<file path="config.mk">
export PLATFORM = ihp-sg13g2
export DESIGN_NAME = imc_result_fifo_flat
export DESIGN_NICKNAME = d
export VERILOG_FILES = /design/src/rtl/imc_result_fifo_if.sv /design/src/rtl/imc_result_fifo.sv /design/src/flat_wrapper.sv
export SDC_FILE = /design/constraint.sdc
export NUM_CORES = 1
export LEC_CHECK = 0
export ABC_CLOCK_PERIOD_IN_PS = 2000
export BUFFER_PORTS_ARGS = -buffer_cell sg13g2_buf_2
export CAP_MARGIN = 20
export CORE_MARGIN = 25
export CORE_UTILIZATION = 29
export CTS_CLUSTER_DIAMETER = 50
export DETAILED_ROUTE_END_ITERATION = 6
export PLACE_DENSITY = 0.48
export SYNTH_ARGS = -nofsm -noshare
export SYNTH_HDL_FRONTEND = slang
export SYNTH_SLANG_ARGS = --single-unit
</file>
<file path="constraint.sdc">
create_clock -name clk -period 2 [get_ports clk]
set_input_delay 0.1 -clock clk [delete_from_list [all_inputs] [get_ports clk]]
set_output_delay 0.1 -clock clk [all_outputs]
set_load 0.01 [all_outputs]
</file>
<file path="src/rtl/imc_result_fifo_if.sv">
// Wishbone slave bus between the management SoC and the IMC result FIFO.
interface imc_result_fifo_if;
  logic        wbs_stb_i;
  logic        wbs_cyc_i;
  logic        wbs_we_i;
  logic [31:0] wbs_adr_i;
  logic [31:0] wbs_dat_i;
  logic        wbs_ack_o;
  logic [31:0] wbs_dat_o;

  modport master (
    output wbs_stb_i, wbs_cyc_i, wbs_we_i, wbs_adr_i, wbs_dat_i,
    input  wbs_ack_o, wbs_dat_o
  );

  modport slave (
    input  wbs_stb_i, wbs_cyc_i, wbs_we_i, wbs_adr_i, wbs_dat_i,
    output wbs_ack_o, wbs_dat_o
  );
endinterface

</file>
<file path="src/rtl/imc_result_fifo.sv">
// Queues 64-bit IMC result vectors and serves them over Wishbone as two 32-bit words.
// Optional occupancy/overflow interrupt enabled by defining IMC_RESULT_IRQ_EN.
module imc_result_fifo #(
  parameter int unsigned DEPTH      = 8,
  parameter int unsigned IRQ_THRESH = 4
) (
  input  logic                    clk,
  input  logic                    reset_n,
  input  logic                    imc_valid,
  input  logic [63:0]             imc_data,
  imc_result_fifo_if.slave        wbs,
  output logic                    fifo_empty,
  output logic                    fifo_full,
  output logic                    irq_o
);
  localparam int unsigned AW = $clog2(DEPTH);
  localparam int unsigned OW = AW + 1;

  logic [63:0]   mem [DEPTH];
  logic [AW-1:0] wptr_q, rptr_q, wptr_nxt, rptr_nxt;
  logic [OW-1:0] occ_q, occ_nxt;
  logic          ovf_q, udf_q, ovf_nxt, udf_nxt;
  logic          ack_q, empty_q, full_q;
  logic [31:0]   dat_q, rdata;
  logic [63:0]   head;
  logic [1:0]    sel;
  logic          accept_c, rd_c, wr_c, pop_c, push_c, flush_c, clr_c;
  logic          ovf_set_c, udf_set_c;

  // Request decode and next-state computation
  always_comb begin
    sel       = wbs.wbs_adr_i[3:2];
    accept_c  = wbs.wbs_stb_i & wbs.wbs_cyc_i & ~ack_q;
    rd_c      = accept_c & ~wbs.wbs_we_i;
    wr_c      = accept_c & wbs.wbs_we_i;
    flush_c   = wr_c & (sel == 2'd3) & wbs.wbs_dat_i[0];
    clr_c     = wr_c & (sel == 2'd3) & wbs.wbs_dat_i[1];
    pop_c     = rd_c & (sel == 2'd1) & ~empty_q;
    // A pop frees the head slot first, so a full FIFO can still accept
    push_c    = imc_valid & (~full_q | pop_c) & ~flush_c;
    ovf_set_c = imc_valid & full_q & ~pop_c & ~flush_c;
    udf_set_c = rd_c & ((sel == 2'd0) | (sel == 2'd1)) & empty_q;

    occ_nxt  = occ_q + OW'(push_c) - OW'(pop_c);
    wptr_nxt = push_c ? wptr_q + AW'(1) : wptr_q;
    rptr_nxt = pop_c  ? rptr_q + AW'(1) : rptr_q;
    if (flush_c) begin
      occ_nxt  = '0;
      wptr_nxt = '0;
      rptr_nxt = '0;
    end
    ovf_nxt = (ovf_q & ~clr_c) | ovf_set_c;
    udf_nxt = (udf_q & ~clr_c) | udf_set_c;

    head  = mem[rptr_q];
    rdata = '0;
    case (sel)
      2'd0:    rdata = empty_q ? 32'h0 : head[31:0];
      2'd1:    rdata = empty_q ? 32'h0 : head[63:32];
      2'd2:    rdata = {16'h0, 8'(occ_q), 4'h0, udf_q, ovf_q, full_q, empty_q};
      default: rdata = '0;
    endcase
  end

  // Result storage; contents survive flush and reset
  always_ff @(posedge clk) begin
    if (reset_n && push_c) mem[wptr_q] <= imc_data;
  end

  always_ff @(posedge clk) begin
    if (!reset_n) begin
      wptr_q  <= '0;
      rptr_q  <= '0;
      occ_q   <= '0;
      ovf_q   <= 1'b0;
      udf_q   <= 1'b0;
      ack_q   <= 1'b0;
      dat_q   <= '0;
      empty_q <= 1'b1;
      full_q  <= 1'b0;
    end else begin
      wptr_q  <= wptr_nxt;
      rptr_q  <= rptr_nxt;
      occ_q   <= occ_nxt;
      ovf_q   <= ovf_nxt;
      udf_q   <= udf_nxt;
      ack_q   <= accept_c;
      dat_q   <= rd_c ? rdata : 32'h0;
      empty_q <= (occ_nxt == '0);
      full_q  <= (occ_nxt == OW'(DEPTH));
    end
  end

  assign wbs.wbs_ack_o = ack_q;
  assign wbs.wbs_dat_o = dat_q;
  assign fifo_empty    = empty_q;
  assign fifo_full     = full_q;

`ifdef IMC_RESULT_IRQ_EN
  logic irq_q;

  always_ff @(posedge clk) begin
    if (!reset_n) irq_q <= 1'b0;
    else          irq_q <= (occ_nxt >= OW'(IRQ_THRESH)) | ovf_nxt;
  end

  assign irq_o = irq_q;
`else
  logic unused_cfg;
  assign unused_cfg = ^32'(IRQ_THRESH);
  assign irq_o      = 1'b0;
`endif

  logic unused_bits;
  assign unused_bits = ^{wbs.wbs_adr_i[31:4], wbs.wbs_adr_i[1:0], wbs.wbs_dat_i[31:2]};
endmodule
</file>
<file path="src/flat_wrapper.sv">
// flat-port wrapper written by rule: the top's interface ports become plain ports
module imc_result_fifo_flat 
#(
  parameter int unsigned DEPTH      = 8,
  parameter int unsigned IRQ_THRESH = 4
)
  (clk, reset_n, imc_valid, imc_data, fifo_empty, fifo_full, irq_o, wbs_wbs_stb_i, wbs_wbs_cyc_i, wbs_wbs_we_i, wbs_wbs_adr_i, wbs_wbs_dat_i, wbs_wbs_ack_o, wbs_wbs_dat_o);
  imc_result_fifo_if wbs_i ();
  input  logic clk;
  input  logic reset_n;
  input  logic imc_valid;
  input  logic [63:0] imc_data;
  output logic fifo_empty;
  output logic fifo_full;
  output logic irq_o;
  input wire logic [$bits(wbs_i.wbs_stb_i)-1:0] wbs_wbs_stb_i;
  input wire logic [$bits(wbs_i.wbs_cyc_i)-1:0] wbs_wbs_cyc_i;
  input wire logic [$bits(wbs_i.wbs_we_i)-1:0] wbs_wbs_we_i;
  input wire logic [$bits(wbs_i.wbs_adr_i)-1:0] wbs_wbs_adr_i;
  input wire logic [$bits(wbs_i.wbs_dat_i)-1:0] wbs_wbs_dat_i;
  output wire logic [$bits(wbs_i.wbs_ack_o)-1:0] wbs_wbs_ack_o;
  output wire logic [$bits(wbs_i.wbs_dat_o)-1:0] wbs_wbs_dat_o;
  assign wbs_i.wbs_stb_i = wbs_wbs_stb_i;
  assign wbs_i.wbs_cyc_i = wbs_wbs_cyc_i;
  assign wbs_i.wbs_we_i = wbs_wbs_we_i;
  assign wbs_i.wbs_adr_i = wbs_wbs_adr_i;
  assign wbs_i.wbs_dat_i = wbs_wbs_dat_i;
  assign wbs_wbs_ack_o = wbs_i.wbs_ack_o;
  assign wbs_wbs_dat_o = wbs_i.wbs_dat_o;
  imc_result_fifo #(.DEPTH(DEPTH), .IRQ_THRESH(IRQ_THRESH)) u_core (.clk(clk), .reset_n(reset_n), .imc_valid(imc_valid), .imc_data(imc_data), .wbs(wbs_i), .fifo_empty(fifo_empty), .fifo_full(fifo_full), .irq_o(irq_o));
endmodule
</file>
<file path="ihp-sg13g2_excerpts/config.mk">
# Some lines of ihp-sg13g2/config.mk
# A value set with ?= is a default, which the design's own settings replace.
export DONT_USE_CELLS += \
sg13g2_lgcp_1 \
sg13g2_sighold \
sg13g2_slgcp_1 \
sg13g2_dfrbp_2
export MIN_ROUTING_LAYER    ?= Metal2
export MAX_ROUTING_LAYER    ?= Metal5
</file>
<file path="ihp-sg13g2_excerpts/tech.lef">
# Some lines of ihp-sg13g2/lef/sg13g2_tech.lef
LAYER Metal1
  TYPE ROUTING ;
  DIRECTION HORIZONTAL ;
  PITCH 0.42 ;
  WIDTH 0.16 ;
END Metal1
LAYER Metal2
  TYPE ROUTING ;
  DIRECTION VERTICAL ;
  PITCH 0.48 ;
  WIDTH 0.20 ;
END Metal2
LAYER Metal3
  TYPE ROUTING ;
  DIRECTION HORIZONTAL ;
  PITCH 0.42 ;
  WIDTH 0.20 ;
END Metal3
LAYER Metal4
  TYPE ROUTING ;
  DIRECTION VERTICAL ;
  PITCH 0.48 ;
  WIDTH 0.20 ;
END Metal4
LAYER Metal5
  TYPE ROUTING ;
  DIRECTION HORIZONTAL ;
  PITCH 0.42 ;
  WIDTH 0.20 ;
END Metal5
# Some lines of ihp-sg13g2/lef/sg13g2_stdcell.lef
SITE CoreSite
  CLASS CORE ;
  SIZE 0.48 BY 3.78 ;
END CoreSite
</file>
<file path="ihp-sg13g2_excerpts/setRC.tcl">
# Some lines of ihp-sg13g2/setRC.tcl
# Resistance in kohm and capacitance in pF, per um of wire. Final timing uses extracted values instead.
set_layer_rc -layer Metal2 -resistance 2.53519E-03 -capacitance 1.69121E-04
set_layer_rc -layer Metal3 -resistance 1.54329E-03 -capacitance 1.82832E-04
set_layer_rc -layer Metal4 -resistance 6.31424E-04 -capacitance 1.66454E-04
set_layer_rc -layer Metal5 -resistance 6.84051E-04 -capacitance 8.57431E-05
set_wire_rc -signal -resistance 2.07259E-03 -capacitance 1.73072E-04
set_wire_rc -clock -resistance 2.48603E-03 -capacitance 1.44812E-04
</file>
<file path="ihp-sg13g2_excerpts/cells.lib">
/* Excerpt of the cell library that the flow read, with its values unchanged. Cells: for some kinds
   of gate, the type with the most total area after synthesis (run 1). Some cells of the worst setup
   path after synthesis (run 1) are included. Some of that path's arcs have their delay table, with
   only the index points near the path's slews and loads. Where several tables fit an arc's edges,
   the slowest sets its delay; tables that set no delay on this path are left out. Further tables
   are examples, with their first few index points only. Everything else is left out. */
/* ihp-sg13g2/lib/sg13g2_stdcell_typ_1p20V_25C.lib */
library (sg13g2_stdcell_typ_1p20V_25C) {
  delay_model : table_lookup;
  capacitive_load_unit (1,pf);
  leakage_power_unit : "1pW";
  time_unit : "1ns";
  voltage_unit : "1V";
  input_threshold_pct_fall : 50;
  input_threshold_pct_rise : 50;
  nom_temperature : 25;
  nom_voltage : 1.2;
  output_threshold_pct_fall : 50;
  output_threshold_pct_rise : 50;
  slew_lower_threshold_pct_fall : 20;
  slew_lower_threshold_pct_rise : 20;
  slew_upper_threshold_pct_fall : 80;
  slew_upper_threshold_pct_rise : 80;
  operating_conditions (sg13g2_stdcell_typ_1p20V_25C) {
    process : 1;
    temperature : 25;
    voltage : 1.2;
  }
  lu_table_template (TIMING_DELAY_7x7ds1) {
    variable_1 : input_net_transition;
    variable_2 : total_output_net_capacitance;
  }
  power_lut_template (passive_POWER_7x1ds1) {
    variable_1 : input_transition_time;
  }
  cell (sg13g2_a21o_2) {
    area : 14.5152;
    pin (X) {
      direction : "output";
      function : "((A1*A2)+B1)";
      max_capacitance : 0.6;
      timing () {
        related_pin : "A2";
        timing_sense : positive_unate;
        timing_type : combinational;
        when : "!B1";
        cell_fall (TIMING_DELAY_7x7ds1) {
          index_1 ("0.0186, 0.0966");
          index_2 ("0.001, 0.0468");
          values ( \
            "0.125686, 0.20309", \
            "0.157745, 0.235208" \
          );
        }
      }
    }
    pin (A1) {
      direction : "input";
      capacitance : 0.00289873;
      rise_capacitance : 0.00286464;
      fall_capacitance : 0.00293283;
    }
    pin (A2) {
      direction : "input";
      capacitance : 0.00289238;
      rise_capacitance : 0.00291945;
      fall_capacitance : 0.00286531;
    }
    pin (B1) {
      direction : "input";
      capacitance : 0.00274853;
      rise_capacitance : 0.00279527;
      fall_capacitance : 0.00270179;
    }
  }
  cell (sg13g2_a22oi_1) {
    area : 10.8486;
    cell_leakage_power : 138.865;
    pin (Y) {
      direction : "output";
      function : "!((A1*A2)+(B1*B2))";
      max_capacitance : 0.3;
    }
    pin (A1) {
      direction : "input";
      capacitance : 0.00310361;
      rise_capacitance : 0.00308057;
      fall_capacitance : 0.00312665;
    }
    pin (A2) {
      direction : "input";
      capacitance : 0.00309569;
      rise_capacitance : 0.00314706;
      fall_capacitance : 0.00304433;
    }
    pin (B1) {
      direction : "input";
      capacitance : 0.00303787;
      rise_capacitance : 0.00317505;
      fall_capacitance : 0.0029007;
    }
    pin (B2) {
      direction : "input";
      capacitance : 0.00301539;
      rise_capacitance : 0.00307879;
      fall_capacitance : 0.002952;
    }
  }
  cell (sg13g2_buf_8) {
    area : 23.5872;
    cell_leakage_power : 692.69;
    pin (X) {
      direction : "output";
      function : "A";
      max_capacitance : 2.4;
      timing () {
        related_pin : "A";
        timing_sense : positive_unate;
        timing_type : combinational;
        cell_fall (TIMING_DELAY_7x7ds1) {
          index_1 ("0.0186, 0.0966");
          index_2 ("0.001, 0.1872");
          values ( \
            "0.0630408, 0.128584", \
            "0.100198, 0.166951" \
          );
        }
      }
    }
    pin (A) {
      direction : "input";
      capacitance : 0.00856578;
      rise_capacitance : 0.00870885;
      fall_capacitance : 0.00842272;
    }
  }
  cell (sg13g2_dfrbpq_1) {
    area : 48.9888;
    cell_leakage_power : 510.516;
    pin (Q) {
      direction : "output";
      function : "IQ";
      max_capacitance : 0.3;
      timing () {
        related_pin : "CLK";
        timing_sense : non_unate;
        timing_type : rising_edge;
        cell_fall (TIMING_DELAY_7x7ds1) {
          index_1 ("0.0186, 0.0966, 0.174");
          index_2 ("0.001, 0.0234");
          values ( \
            "0.154285, 0.209118", \
            "0.191894, 0.246853", \
            "0.217177, 0.272107" \
          );
        }
      }
    }
    pin (CLK) {
      direction : "input";
      capacitance : 0.00276968;
      rise_capacitance : 0.00296935;
      fall_capacitance : 0.00253673;
      internal_power () {
        rise_power (passive_POWER_7x1ds1) {
          index_1 ("0.0186, 0.0966, 0.174");
          values ( \
            "0.0110468, 0.0106605, 0.0106869" \
          );
        }
      }
    }
    pin (D) {
      direction : "input";
      capacitance : 0.00141962;
      rise_capacitance : 0.00140953;
      fall_capacitance : 0.00142972;
    }
    pin (RESET_B) {
      direction : "input";
      capacitance : 0.00508666;
      rise_capacitance : 0.00509659;
      fall_capacitance : 0.00507838;
    }
    ff (IQ,IQN) {
      clear : "RESET_B'";
      clocked_on : "CLK";
      next_state : "D";
    }
  }
  cell (sg13g2_mux2_1) {
    area : 18.144;
    cell_leakage_power : 246.339;
    pin (X) {
      direction : "output";
      function : "(!S*A0)+(S*A1)";
      max_capacitance : 0.3;
      timing () {
        related_pin : "S";
        timing_sense : negative_unate;
        timing_type : combinational;
        when : "(A0 * !A1)";
        cell_rise (TIMING_DELAY_7x7ds1) {
          index_1 ("0.0186, 0.0966, 0.174");
          index_2 ("0.001, 0.0234, 0.039");
          values ( \
            "0.115562, 0.184804, 0.228487", \
            "0.148863, 0.218209, 0.261906", \
            "0.169573, 0.238893, 0.282511" \
          );
        }
      }
    }
    pin (A0) {
      direction : "input";
      capacitance : 0.00278055;
      rise_capacitance : 0.00282301;
      fall_capacitance : 0.00273808;
    }
    pin (A1) {
      direction : "input";
      capacitance : 0.00288461;
      rise_capacitance : 0.0029269;
      fall_capacitance : 0.00284232;
    }
    pin (S) {
      direction : "input";
      capacitance : 0.00505031;
      rise_capacitance : 0.00509659;
      fall_capacitance : 0.00500403;
    }
  }
  cell (sg13g2_nand3b_1) {
    area : 12.7008;
    pin (Y) {
      direction : "output";
      function : "!(!A_N*B*C)";
      max_capacitance : 0.3;
      timing () {
        related_pin : "A_N";
        timing_sense : positive_unate;
        timing_type : combinational;
        cell_fall (TIMING_DELAY_7x7ds1) {
          index_1 ("0.0186, 0.0966");
          index_2 ("0.001, 0.0234");
          values ( \
            "0.0761481, 0.214057", \
            "0.107709, 0.245637" \
          );
        }
      }
    }
    pin (A_N) {
      direction : "input";
      capacitance : 0.00222256;
      rise_capacitance : 0.00225252;
      fall_capacitance : 0.00219259;
    }
    pin (B) {
      direction : "input";
      capacitance : 0.00297309;
      rise_capacitance : 0.00307879;
      fall_capacitance : 0.00286738;
    }
    pin (C) {
      direction : "input";
      capacitance : 0.00298984;
      rise_capacitance : 0.00311115;
      fall_capacitance : 0.00286853;
    }
  }
  cell (sg13g2_nor2_1) {
    area : 7.2576;
    cell_leakage_power : 82.9235;
    pin (Y) {
      direction : "output";
      function : "!(A+B)";
      max_capacitance : 0.3;
    }
    pin (A) {
      direction : "input";
      capacitance : 0.00304068;
      rise_capacitance : 0.00301218;
      fall_capacitance : 0.00306918;
    }
    pin (B) {
      direction : "input";
      capacitance : 0.00291906;
      rise_capacitance : 0.00299277;
      fall_capacitance : 0.00284534;
    }
  }
  cell (sg13g2_or4_2) {
    area : 16.3296;
    pin (X) {
      direction : "output";
      function : "(A+B+C+D)";
      max_capacitance : 0.6;
      timing () {
        related_pin : "C";
        timing_sense : positive_unate;
        timing_type : combinational;
        cell_fall (TIMING_DELAY_7x7ds1) {
          index_1 ("0.0186, 0.0966");
          index_2 ("0.001, 0.0468");
          values ( \
            "0.211683, 0.317055", \
            "0.237544, 0.34299" \
          );
        }
      }
    }
    pin (A) {
      direction : "input";
      capacitance : 0.00256792;
      rise_capacitance : 0.0025786;
      fall_capacitance : 0.00255723;
    }
    pin (B) {
      direction : "input";
      capacitance : 0.00249513;
      rise_capacitance : 0.00252724;
      fall_capacitance : 0.00246302;
    }
    pin (C) {
      direction : "input";
      capacitance : 0.0024635;
      rise_capacitance : 0.00251222;
      fall_capacitance : 0.00241478;
    }
    pin (D) {
      direction : "input";
      capacitance : 0.00237806;
      rise_capacitance : 0.00248319;
      fall_capacitance : 0.00227294;
    }
  }
}
</file>
# Cells and area after synthesis (run 1), for the excerpt's cell types
[synth_cell_usage]
columns = ["cell_type", "count", "total_area_um2"]
rows = [
  ["dfrbpq_1", 562, 27531.7],
  ["mux2_1", 568, 10305.8],
  ["buf_8", 43, 1014.2],
  ["a22oi_1", 33, 358.0],
  ["nor2_1", 43, 312.1],
  ["or4_2", 2, 32.7],
  ["nand3b_1", 2, 25.4],
  ["a21o_2", 1, 14.5],
  ["other types (32)", 390, 8055.9],
  ["total", 1644, 47650.3],
]

# Slew, load and delay along the worst setup path after synthesis (run 1)
# OpenSTA, ideal clock, no wires.
[synth_path_start]
path_type = "register to register"
launch_clk_at_ns = 0.0000
[synth_path_arcs]
columns = ["cell_type", "arc", "edges", "input_transition_ns", "fanout", "load_cap_pF", "cell_delay_ns"]
rows = [
  ["dfrbpq_1", "CLK->Q", "rise->fall", 0.0000, 2, 0.0122, 0.1727],
  ["nand3b_1", "A_N->Y", "fall->fall", 0.0466, 2, 0.0108, 0.1480],
  ["or4_1", "C->X", "fall->fall", 0.1152, 1, 0.0036, 0.2070],
  ["buf_4", "A->X", "fall->fall", 0.0443, 3, 0.0087, 0.0802],
  ["a21o_2", "A2->X", "fall->fall", 0.0229, 1, 0.0084, 0.1400],
  ["buf_8", "A->X", "fall->fall", 0.0388, 3, 0.0280, 0.0822],
  ["buf_16", "A->X", "fall->fall", 0.0267, 10, 0.0358, 0.0732],
  ["or4_2", "C->X", "fall->fall", 0.0229, 1, 0.0168, 0.2494],
  ["buf_16", "A->X", "fall->fall", 0.0753, 10, 0.1206, 0.1116],
  ["buf_16", "A->X", "fall->fall", 0.0398, 10, 0.0500, 0.0819],
  ["mux2_1", "S->X", "fall->rise", 0.0260, 1, 0.0014, 0.1200],
]
[synth_path_end]
arrival_ns = 1.4662
t_required_ns = 1.8822
setup_slack_ns = 0.4160

==> results of run 1 <==
per-layer routing:
metal / track usage, % / wire, um
Metal5: 0 / 8
Metal4: 0.0519 / 496
Metal3: 9.94 / 43500
Metal2: 12.9 / 46600
repair_timing:
| item | 4_1_cts | 5_1_grt |
|---|---|---|
| resized for setup | 2 | 8 |
| hold buffers | 65 | 1 |
| pin swaps | 1 | 4 |
| endpoints found under the setup margin | 18 | 74 |
| hold endpoints to repair | 514 | 8 |
| setup buffers | 0 | 3 |
power breakdown:
| part | internal [W] | switching, W |
|---|---|---|
| clock network | 0.0105 | 0.00438 |
| registers | 0.0180 | 0.000685 |
| logic | 0.00199 | 0.00100 |
| total | 0.0304 | 0.00607 |
critical path: stages (launching register included):
cell and delay [ns]:
dfrbpq_1 0.17, nand3b_1 0.16, or4_1 0.23, a21o_2 0.22, buf_1 0.15, nor4_2 0.20
buf_1 0.14, buf_8 0.09, buf_4 0.14, mux2_1 0.17
layout by cell type (no fill, tap or decap), types with 3 or more instances in the layout:
master	count
a21oi_1	12
a22oi_1	33
buf_1	84
buf_16	135
buf_2	164
buf_4	27
buf_8	34
dfrbpq_1	562
dlygate4sd3_1	66
inv_1	31
inv_2	25
inv_4	12
mux2_1	568
mux2_2	4
mux4_1	129
nand2_1	15
nand3_1	6
nand4_1	4
nor2_1	43
nor2b_1	7
nor3_1	6
nor4_1	6
nor4_2	4
o21ai_1	9
or3_2	3
or4_1	3
tiehi	562
xnor2_1	4
kinds of logic (layout without fill, tap and decap cells):
| logic type | Yosys count | after routing |
|---|---|---|
| AO/OA/AOI/OAI | 58 | 58 |
| AND/OR/NAND/NOR | 111 | 111 |
| multiplexers | 701 | 701 |
| buffers and inverters | 204 | 578 |
| flip-flops | 562 | 562 |
| other | 2 | 563 |
| XOR/XNOR | 6 | 6 |
cell type report:
cell class	count	area, sq um	area share, %
repair buffers	359	3990	6.69
multi-input cells	876	17100	28.6
tie cells	563	4090	6.85
flip-flops and latches	562	27500	46.2
inverters	10	56.2	0.0943
clock inverters	58	425	0.712
clock buffers	151	6500	10.9
per-stage QoR:
| step | area, sq um | setup TNS (ns) |
|---|---|---|
| after floorplan | 51700 | 0 |
| after global placement | 51600 | 0 |
| after detailed placement | 51600 | -0.0883 |
| after CTS | 59600 | -0.00223 |
| after global routing | 59600 | -0.0274 |
| final | 59600 | 0 |
state kept, by name (all words and copies together), names as in the netlist, named ones only:
name,cells
u_core.fifo_empty,1
u_core.fifo_full,1
u_core.mem,512
u_core.occ_q,4
u_core.ovf_q,1
u_core.rptr_q,3
u_core.udf_q,1
u_core.wbs.wbs_ack_o,1
u_core.wbs.wbs_dat_o,32
u_core.wptr_q,3
final timing paths:
check	from	end
max	u_core.wbs.wbs_ack_o	u_core.mem[2][46]
min	wbs_wbs_dat_i[1]	u_core.udf_q
max reg2reg	u_core.wbs.wbs_ack_o	u_core.mem[2][46]
min reg2reg	u_core.ovf_q	u_core.wbs.wbs_dat_o[2]
==> impl_metrics.json, run 1 <==
{
  "syn_area_sq_um": 47700,
  "total_power_w": 0.0365,
  "clock_path_buffers": 3,
  "synthXorXnorAreaFrac_pct": 0.183,
  "cp_max_fo": 8,
  "fin_nets": 2624,
  "rows": 106,
  "synth_top_area_cell": "dfrbpq_1",
  "final_hold_viol_count": 0,
  "dpl.hpwl_um": 65500,
  "synthMuxAreaShare_pct": 32.1,
  "holdPathStages": 5,
  "die-area_sq_um": 207000,
  "yosysSeqAreaShare_pct": 57.8,
  "powerDensity_nw_per_um2": 612,
  "path_class": "flip-flop to flip-flop",
  "worst_pin_slew_ns": 0.469,
  "r2r_setup_slack_ns": 0.18,
  "area_growth_pct": 25.2,
  "grt_pass1_wl_um": 134000,
  "required_ns": 2.22,
  "worst_hold_slack_ns": 0.116,
  "endpoint_kind": "flip-flop",
  "yosys_warnings": 1,
  "synthFlopType": "dfrbpq_1",
  "fin_crit_ns": 1.82,
  "reg2reg_depth": 9,
  "setup_viol": 0,
  "postLayoutCoreUtil_pct": 36.8,
  "yosys.area.top_type_share_pct": 57.8,
  "violations": "fanout limit",
  "cts_buffers": 118,
  "start_util_pct": 29.4,
  "syn_inst": 1644,
  "final-max-slew-violation-count": 0,
  "cp.arrival_ns": 2.04,
  "grtUsageTotal_pct": 5.67,
  "port_buffers": 108,
  "core-area_sq_um": 162000,
  "ant_nets": 0,
  "grt_pass1_vias": 16500,
  "antenna_found_initial": 0,
  "wire_per_inst_um": 35.1,
  "dp_cells": 2301,
  "tritoncts": "built",
  "dr.pass1.iters": 4,
  "htreeDepth": 4,
  "timing.final.ws_setup_ns": 0.183,
  "drv_fanout": 1,
  "p_leak_nw": 6880,
  "pin_count": 170,
  "max-vdd-ir-drop_mv": 8.43,
  "dieHeight_um": 455,
  "slew_headroom_pct": 81.3,
  "cts_sinks": 562,
  "clk_pin_slew_ns": 0.02,
  "grt-ovfl-total": 0,
  "max_cap_viol_count": 0,
  "drt_iter0_markers": 536,
  "gp_congestion": 0.491,
  "synth_area_leaders": "dfrbpq_1 58%, mux2_1 22%, mux4_1 10%",
  "fill_cells": 9668,
  "diodes": 0,
  "worst_setup_path_start_kind": "flip-flop",
  "die_width_um": 455,
  "finalCritPeriodShare_pct": 90.8,
  "fmax_mhz": 550,
  "min_path_type": "primary input to flip-flop",
  "post-place-ws_ns": -0.0164,
  "synth_common_cells": "568 x mux2_1, 562 x dfrbpq_1, 129 x mux4_1",
  "ys_types": 40,
  "synth-compound-area-share_pct": 1.27,
  "wl_um": 90500,
  "synth_simple_gate_area_share_pct": 2.22,
  "root_buffer": "buf_16",
  "finClkSkew_ns": 0.0256,
  "layout-drive-gt1-share_pct": 16.1,
  "synth.most_common_cell": "mux2_1",
  "grt_max_degree": 17,
  "num_vias": 14500,
  "synth_comb_area_leader": "multiplexers",
  "stdcell_count": 2579,
  "via_per_inst": 5.63,
  "syn_avg_cell_area_sq_um": 29.0,
  "yosys_register_bits": 562,
  "drc_errors": 0,
  "status": "complete, but fails checks",
  "n_tap_cell": 0,
  "clk_latency_ns": 0.36
}
No activity file was read; power rests on OpenSTA's default activity.
==> run 2, diff against run 1 <==
CTS_BUF_LIST = sg13g2_buf_4 sg13g2_buf_8 sg13g2_buf_16   (was default)
SKIP_CTS_REPAIR_TIMING = 1   (was default)
==> impl_metrics.json, run 2 (synthesis gave the netlist of run 1 again) <==
{
  "rsz0062_at_grt": "true",
  "layout-drive-gt1-share_pct": 16.1,
  "worst_hold_slack_ns": -0.0219,
  "min_path_type": "primary input to flip-flop",
  "worst_pin_slew_ns": 0.461,
  "drv_fanout": 1,
  "grt_pass1_wl_um": 133000,
  "max_cap_viol_count": 0,
  "dp_cells": 2301,
  "final-max-slew-violation-count": 0,
  "grt_max_degree": 17,
  "die_width_um": 455,
  "wl_um": 90500,
  "wire_per_inst_um": 35.1,
  "rows": 106,
  "fmax_mhz": 532,
  "grt-ovfl-total": 0,
  "root_buffer": "buf_16",
  "dr.pass1.iters": 4,
  "diodes": 0,
  "clk_pin_slew_ns": 0.02,
  "finalCritPeriodShare_pct": 94.0,
  "whs_endpoint": "u_core.mem[4][18]",
  "timing.final.ws_setup_ns": 0.120,
  "powerDensity_nw_per_um2": 613,
  "r2r-end": "u_core.mem[2][24]",
  "post-place-ws_ns": -0.0164,
  "largest_reg_flops": 512,
  "num_vias": 14600,
  "finClkSkew_ns": 0.0253,
  "slew_headroom_pct": 81.6,
  "violations": "hold timing, fanout limit",
  "grtUsageTotal_pct": 5.65,
  "fin_crit_ns": 1.88,
  "fin_nets": 2623,
  "cp_max_fo": 8,
  "core-area_sq_um": 162000,
  "via_per_inst": 5.64,
  "n_tap_cell": 0,
  "stdcell_count": 2578,
  "min_from": "imc_data[18]",
  "htreeDepth": 4,
  "area_growth_pct": 25.1,
  "worst_setup_path_start_kind": "flip-flop",
  "p_leak_nw": 6880,
  "die-area_sq_um": 207000,
  "tritoncts": "built",
  "drc_errors": 0,
  "grt_pass1_vias": 16300,
  "path_class": "flip-flop to flip-flop",
  "endpoint_kind": "flip-flop",
  "fill_cells": 9671,
  "dieHeight_um": 455,
  "cts_buffers": 118,
  "mostFrequentLayoutCell": "mux2_1",
  "start_util_pct": 29.4,
  "cp.arrival_ns": 2.12,
  "gp_congestion": 0.491,
  "ant_nets": 0,
  "antenna_found_initial": 0,
  "reg2reg_depth": 8,
  "final_hold_viol_count": 2,
  "max-vdd-ir-drop_mv": 8.43,
  "required_ns": 2.24,
  "r2r_setup_slack_ns": 0.12,
  "port_buffers": 108,
  "status": "complete, but fails checks",
  "clock_path_buffers": 3,
  "pin_count": 170,
  "regMostFlops": "u_core.mem",
  "holdPathStages": 2,
  "clk_latency_ns": 0.36,
  "worstReg2RegStart": "u_core.wbs.wbs_ack_o",
  "final_cell_mix": "568 x mux2_1, 562 x dfrbpq_1, 562 x tiehi, 166 x buf_2, 135 x buf_16",
  "cts_sinks": 562,
  "setup_viol": 0,
  "drt_iter0_markers": 516,
  "dpl.hpwl_um": 65500
}
==> run 2: cell types whose count changed in the layout (fill, tap and decap cells not counted) <==
cell | previous run | this run
buf_2 | 164 | 166
buf_8 | 34 | 33
dlygate4sd3_1 | 66 | 65
buf_4 | 27 | 26
==> run 2: area by class of cell <==
type	instances	area, sq um	area share [%]
tie	563	4090	6.85
sequential	562	27500	46.2
inverter	10	56.2	0.0944
timing repair buffer	358	3960	6.64
multi-input combinational	876	17100	28.6
clock inverter	58	425	0.712
clock buffer	151	6500	10.9
==> run 2: metrics by stage <==
step / util [%] / total power [W] / TNS (ns) / cell area (sq um)
floorplan: - / 0.0210 / 0 / 51700
global placement: 31.8 / 0.0216 / 0 / 51600
detailed placement: 31.8 / 0.0217 / -0.0883 / 51600
CTS: 36.1 / 0.0366 / -0.370 / 58500
global route: 36.8 / 0.0376 / -0.224 / 59600
finish: 36.8 / 0.0365 / 0 / 59600
==> run 2: power by group <==
| part | internal (W) | total [W] | switching (W) |
|---|---|---|---|
| clock | 0.0105 | 0.0149 | 0.00438 |
| sequential | 0.0180 | 0.0187 | 0.000684 |
| combinational | 0.00198 | 0.00299 | 0.00100 |
| total | 0.0304 | 0.0365 | 0.00606 |
==> run 2: worst max path at each step <==
stage / start / end / slack, ns / cells after the start
floorplan: u_core.wbs.wbs_ack_o / u_core.mem[5][12] / 0.42 / 10
global placement: u_core.wbs.wbs_ack_o / u_core.mem[2][19] / 0.003 / 8
detailed placement: u_core.wbs.wbs_ack_o / u_core.mem[2][24] / -0.02 / 8
CTS: u_core.wbs.wbs_ack_o / u_core.mem[2][19] / -0.06 / 8
global route: u_core.wbs.wbs_ack_o / u_core.mem[2][18] / -0.04 / 8
finish: u_core.wbs.wbs_ack_o / u_core.mem[2][24] / 0.12 / 8
==> run 2: layer usage <==
metal | vias to the layer above | wire, um | GRT usage [%]
Metal1 | 7838 | - | -
Metal2 | 6643 | 46500 | 12.8
Metal3 | 67 | 43500 | 9.94
Metal4 | 2 | 515 | 0.0519
Metal5 | - | 8 | 0
==> run 2: worst max-delay path: stages, from the launching register on <==
cell and delay, ns:
dfrbpq_1 0.17, nand3b_1 0.17, or4_1 0.25, a21o_2 0.23, buf_1 0.15, nor4_2 0.17, buf_4 0.21, buf_2 0.21
mux2_1 0.21
==> run 3, diff against run 2 <==
REMOVE_ABC_BUFFERS = 1   (was default)
==> impl_metrics.json, run 3 (synthesis gave the netlist of run 1 again) <==
{
  "via_per_inst": 5.64,
  "cp.depth": 8,
  "critPathSlowestCell": "or4_1",
  "grt_pass1_vias": 16400,
  "wire_per_inst_um": 34.7,
  "grt_pass1_wl_um": 132000,
  "grt-ovfl-total": 0,
  "regMostFlops": "u_core.mem",
  "tritoncts": "built",
  "dr_wl_metal4_um": 540,
  "final_hold_viol_count": 0,
  "cts_sinks": 562,
  "core-area_sq_um": 162000,
  "n_tap_cell": 0,
  "max-vdd-ir-drop_mv": 9.09,
  "drv_fanout": 1,
  "port_buffers": 108,
  "diodes": 0,
  "holdPathStages": 2,
  "endpoint_kind": "flip-flop",
  "antenna_found_initial": 0,
  "endpoint": "u_core.mem[2][30]",
  "wirelength_metal2_um": 45900,
  "violations": "fanout limit",
  "setup_viol": 0,
  "mostFrequentLayoutCell": "mux2_1",
  "fill_cells": 9698,
  "die_width_um": 455,
  "die-area_sq_um": 207000,
  "clk_latency_ns": 0.35,
  "cts_buffers": 123,
  "worst_hold_slack_ns": 0.0246,
  "largest_reg_flops": 512,
  "slew_headroom_pct": 79.7,
  "dr.pass1.iters": 4,
  "status": "complete, but fails checks",
  "dieHeight_um": 455,
  "path_class": "flip-flop to flip-flop",
  "drc_errors": 0,
  "cpMostUsedCell": "buf_4",
  "fin_nets": 2621,
  "pin_count": 170,
  "powerDensity_nw_per_um2": 611,
  "slowest_delay_ns": 0.26,
  "path_cells": "nand3b_1, or4_1, a21o_2, buf_1, nor4_2, buf_4, buf_4, mux2_1",
  "path_delay_family": "simple AND/OR/NAND/NOR gates",
  "max_cap_viol_count": 0,
  "grt_max_degree": 17,
  "r2r_setup_slack_ns": 0.08,
  "min_path_type": "primary input to flip-flop",
  "clk_pin_slew_ns": 0.02,
  "r2r-end": "u_core.mem[2][30]",
  "rows": 106,
  "postLayoutCoreUtil_pct": 36.8,
  "worst_pin_slew_ns": 0.510,
  "layout-drive-gt1-share_pct": 16.4,
  "finalCritPeriodShare_pct": 95.8,
  "cp_num_buf_inv": 3,
  "wl_um": 89000,
  "rsz0062_at_grt": "true",
  "num_vias": 14500,
  "p_leak_nw": 6870,
  "gp_congestion": 0.497,
  "fin_crit_ns": 1.92,
  "cp.arrival_ns": 2.14,
  "fmax_mhz": 522,
  "worstSetupStartpoint": "u_core.wbs.wbs_ack_o",
  "htreeDepth": 4,
  "wl_metal3_um": 42500,
  "dpl.hpwl_um": 64400,
  "final-max-slew-violation-count": 0,
  "final_cell_mix": "568 x mux2_1, 562 x dfrbpq_1, 562 x tiehi, 163 x buf_2, 136 x buf_16",
  "reg2reg_depth": 8,
  "clock_path_buffers": 3,
  "total_power_w": 0.0365,
  "cp_max_fo": 8,
  "worstReg2RegStart": "u_core.wbs.wbs_ack_o",
  "area_growth_pct": 25.3,
  "finClkSkew_ns": 0.0161,
  "ant_nets": 0,
  "drt_iter0_markers": 513,
  "root_buffer": "buf_16",
  "grtUsageTotal_pct": 5.58,
  "start_util_pct": 29.4,
  "required_ns": 2.23,
  "worst_setup_path_start_kind": "flip-flop"
}
-- run 3: changes by cell type in the layout (fill, tap and decap cells not counted) --
| cell | delta |
|---|---|
| buf_16 | +1 |
| buf_4 | +10 |
| buf_2 | -3 |
| buf_8 | +6 |
| buf_1 | -19 |
| inv_1 | -1 |
| inv_4 | -6 |
-- run 3: cell type report --
| class | count | area (sq um) | area share (%) |
|---|---|---|---|
| sequential | 562 | 27500 | 46.1 |
| multi-input combinational | 876 | 17100 | 28.6 |
| clock buffer | 153 | 6570 | 11.0 |
| tie | 563 | 4090 | 6.84 |
| timing repair buffer | 351 | 4050 | 6.79 |
| clock inverter | 51 | 354 | 0.593 |
| inverter | 10 | 56.2 | 0.0942 |
-- run 3: metal layers --
metal	vias to the layer above	part of all wire, %	track usage [%]
Metal1	7831	-	-
Metal3	88	48	9.81
Metal4	2	0.61	0.00798
Metal2	6561	52	12.7
Metal5	-	0.026	0
-- run 3: report_power, final --
| part | switching, W | total, W | internal [W] |
|---|---|---|---|
| Sequential | 0.000693 | 0.0187 | 0.0180 |
| Combinational | 0.000955 | 0.00293 | 0.00198 |
| Clock | 0.00432 | 0.0149 | 0.0106 |
-- run 3: worst register-to-register path, stage delays in order (launching register included) --
cell and delay [ns]:
dfrbpq_1 0.17, nand3b_1 0.18, or4_1 0.26, a21o_2 0.24, buf_1 0.15, nor4_2 0.21
buf_4 0.23, buf_4 0.17, mux2_1 0.18
-- run 3: stage by stage --
step,TNS [ns],setup slack [ns],cells,instance area (sq um)
3_3_place_gp,0,0.0642,2297,51700
2_1_floorplan,-458.04,-2.28,2011,48700
6_report,0,0.0847,2566,59700
5_1_grt,-0.639,-0.0446,2566,59700
4_1_cts,0,0.0496,2501,58600
3_5_place_dp,0,0.0689,2297,51700
-- run 3: how the worst min path moves through the flow --
| stage | startpoint | endpoint | slack [ns] |
|---|---|---|---|
| after floorplan | wbs_wbs_we_i | u_core.udf_q | 0.23 |
| after global placement | u_core.mem[6][7] | u_core.mem[6][7] | 0.31 |
| after detailed placement | u_core.ovf_q | u_core.wbs.wbs_dat_o[2] | 0.29 |
| after CTS | imc_data[59] | u_core.mem[1][59] | -0.08 |
| after global routing | imc_data[50] | u_core.mem[7][50] | 0.003 |
| final | imc_data[50] | u_core.mem[6][50] | 0.02 |
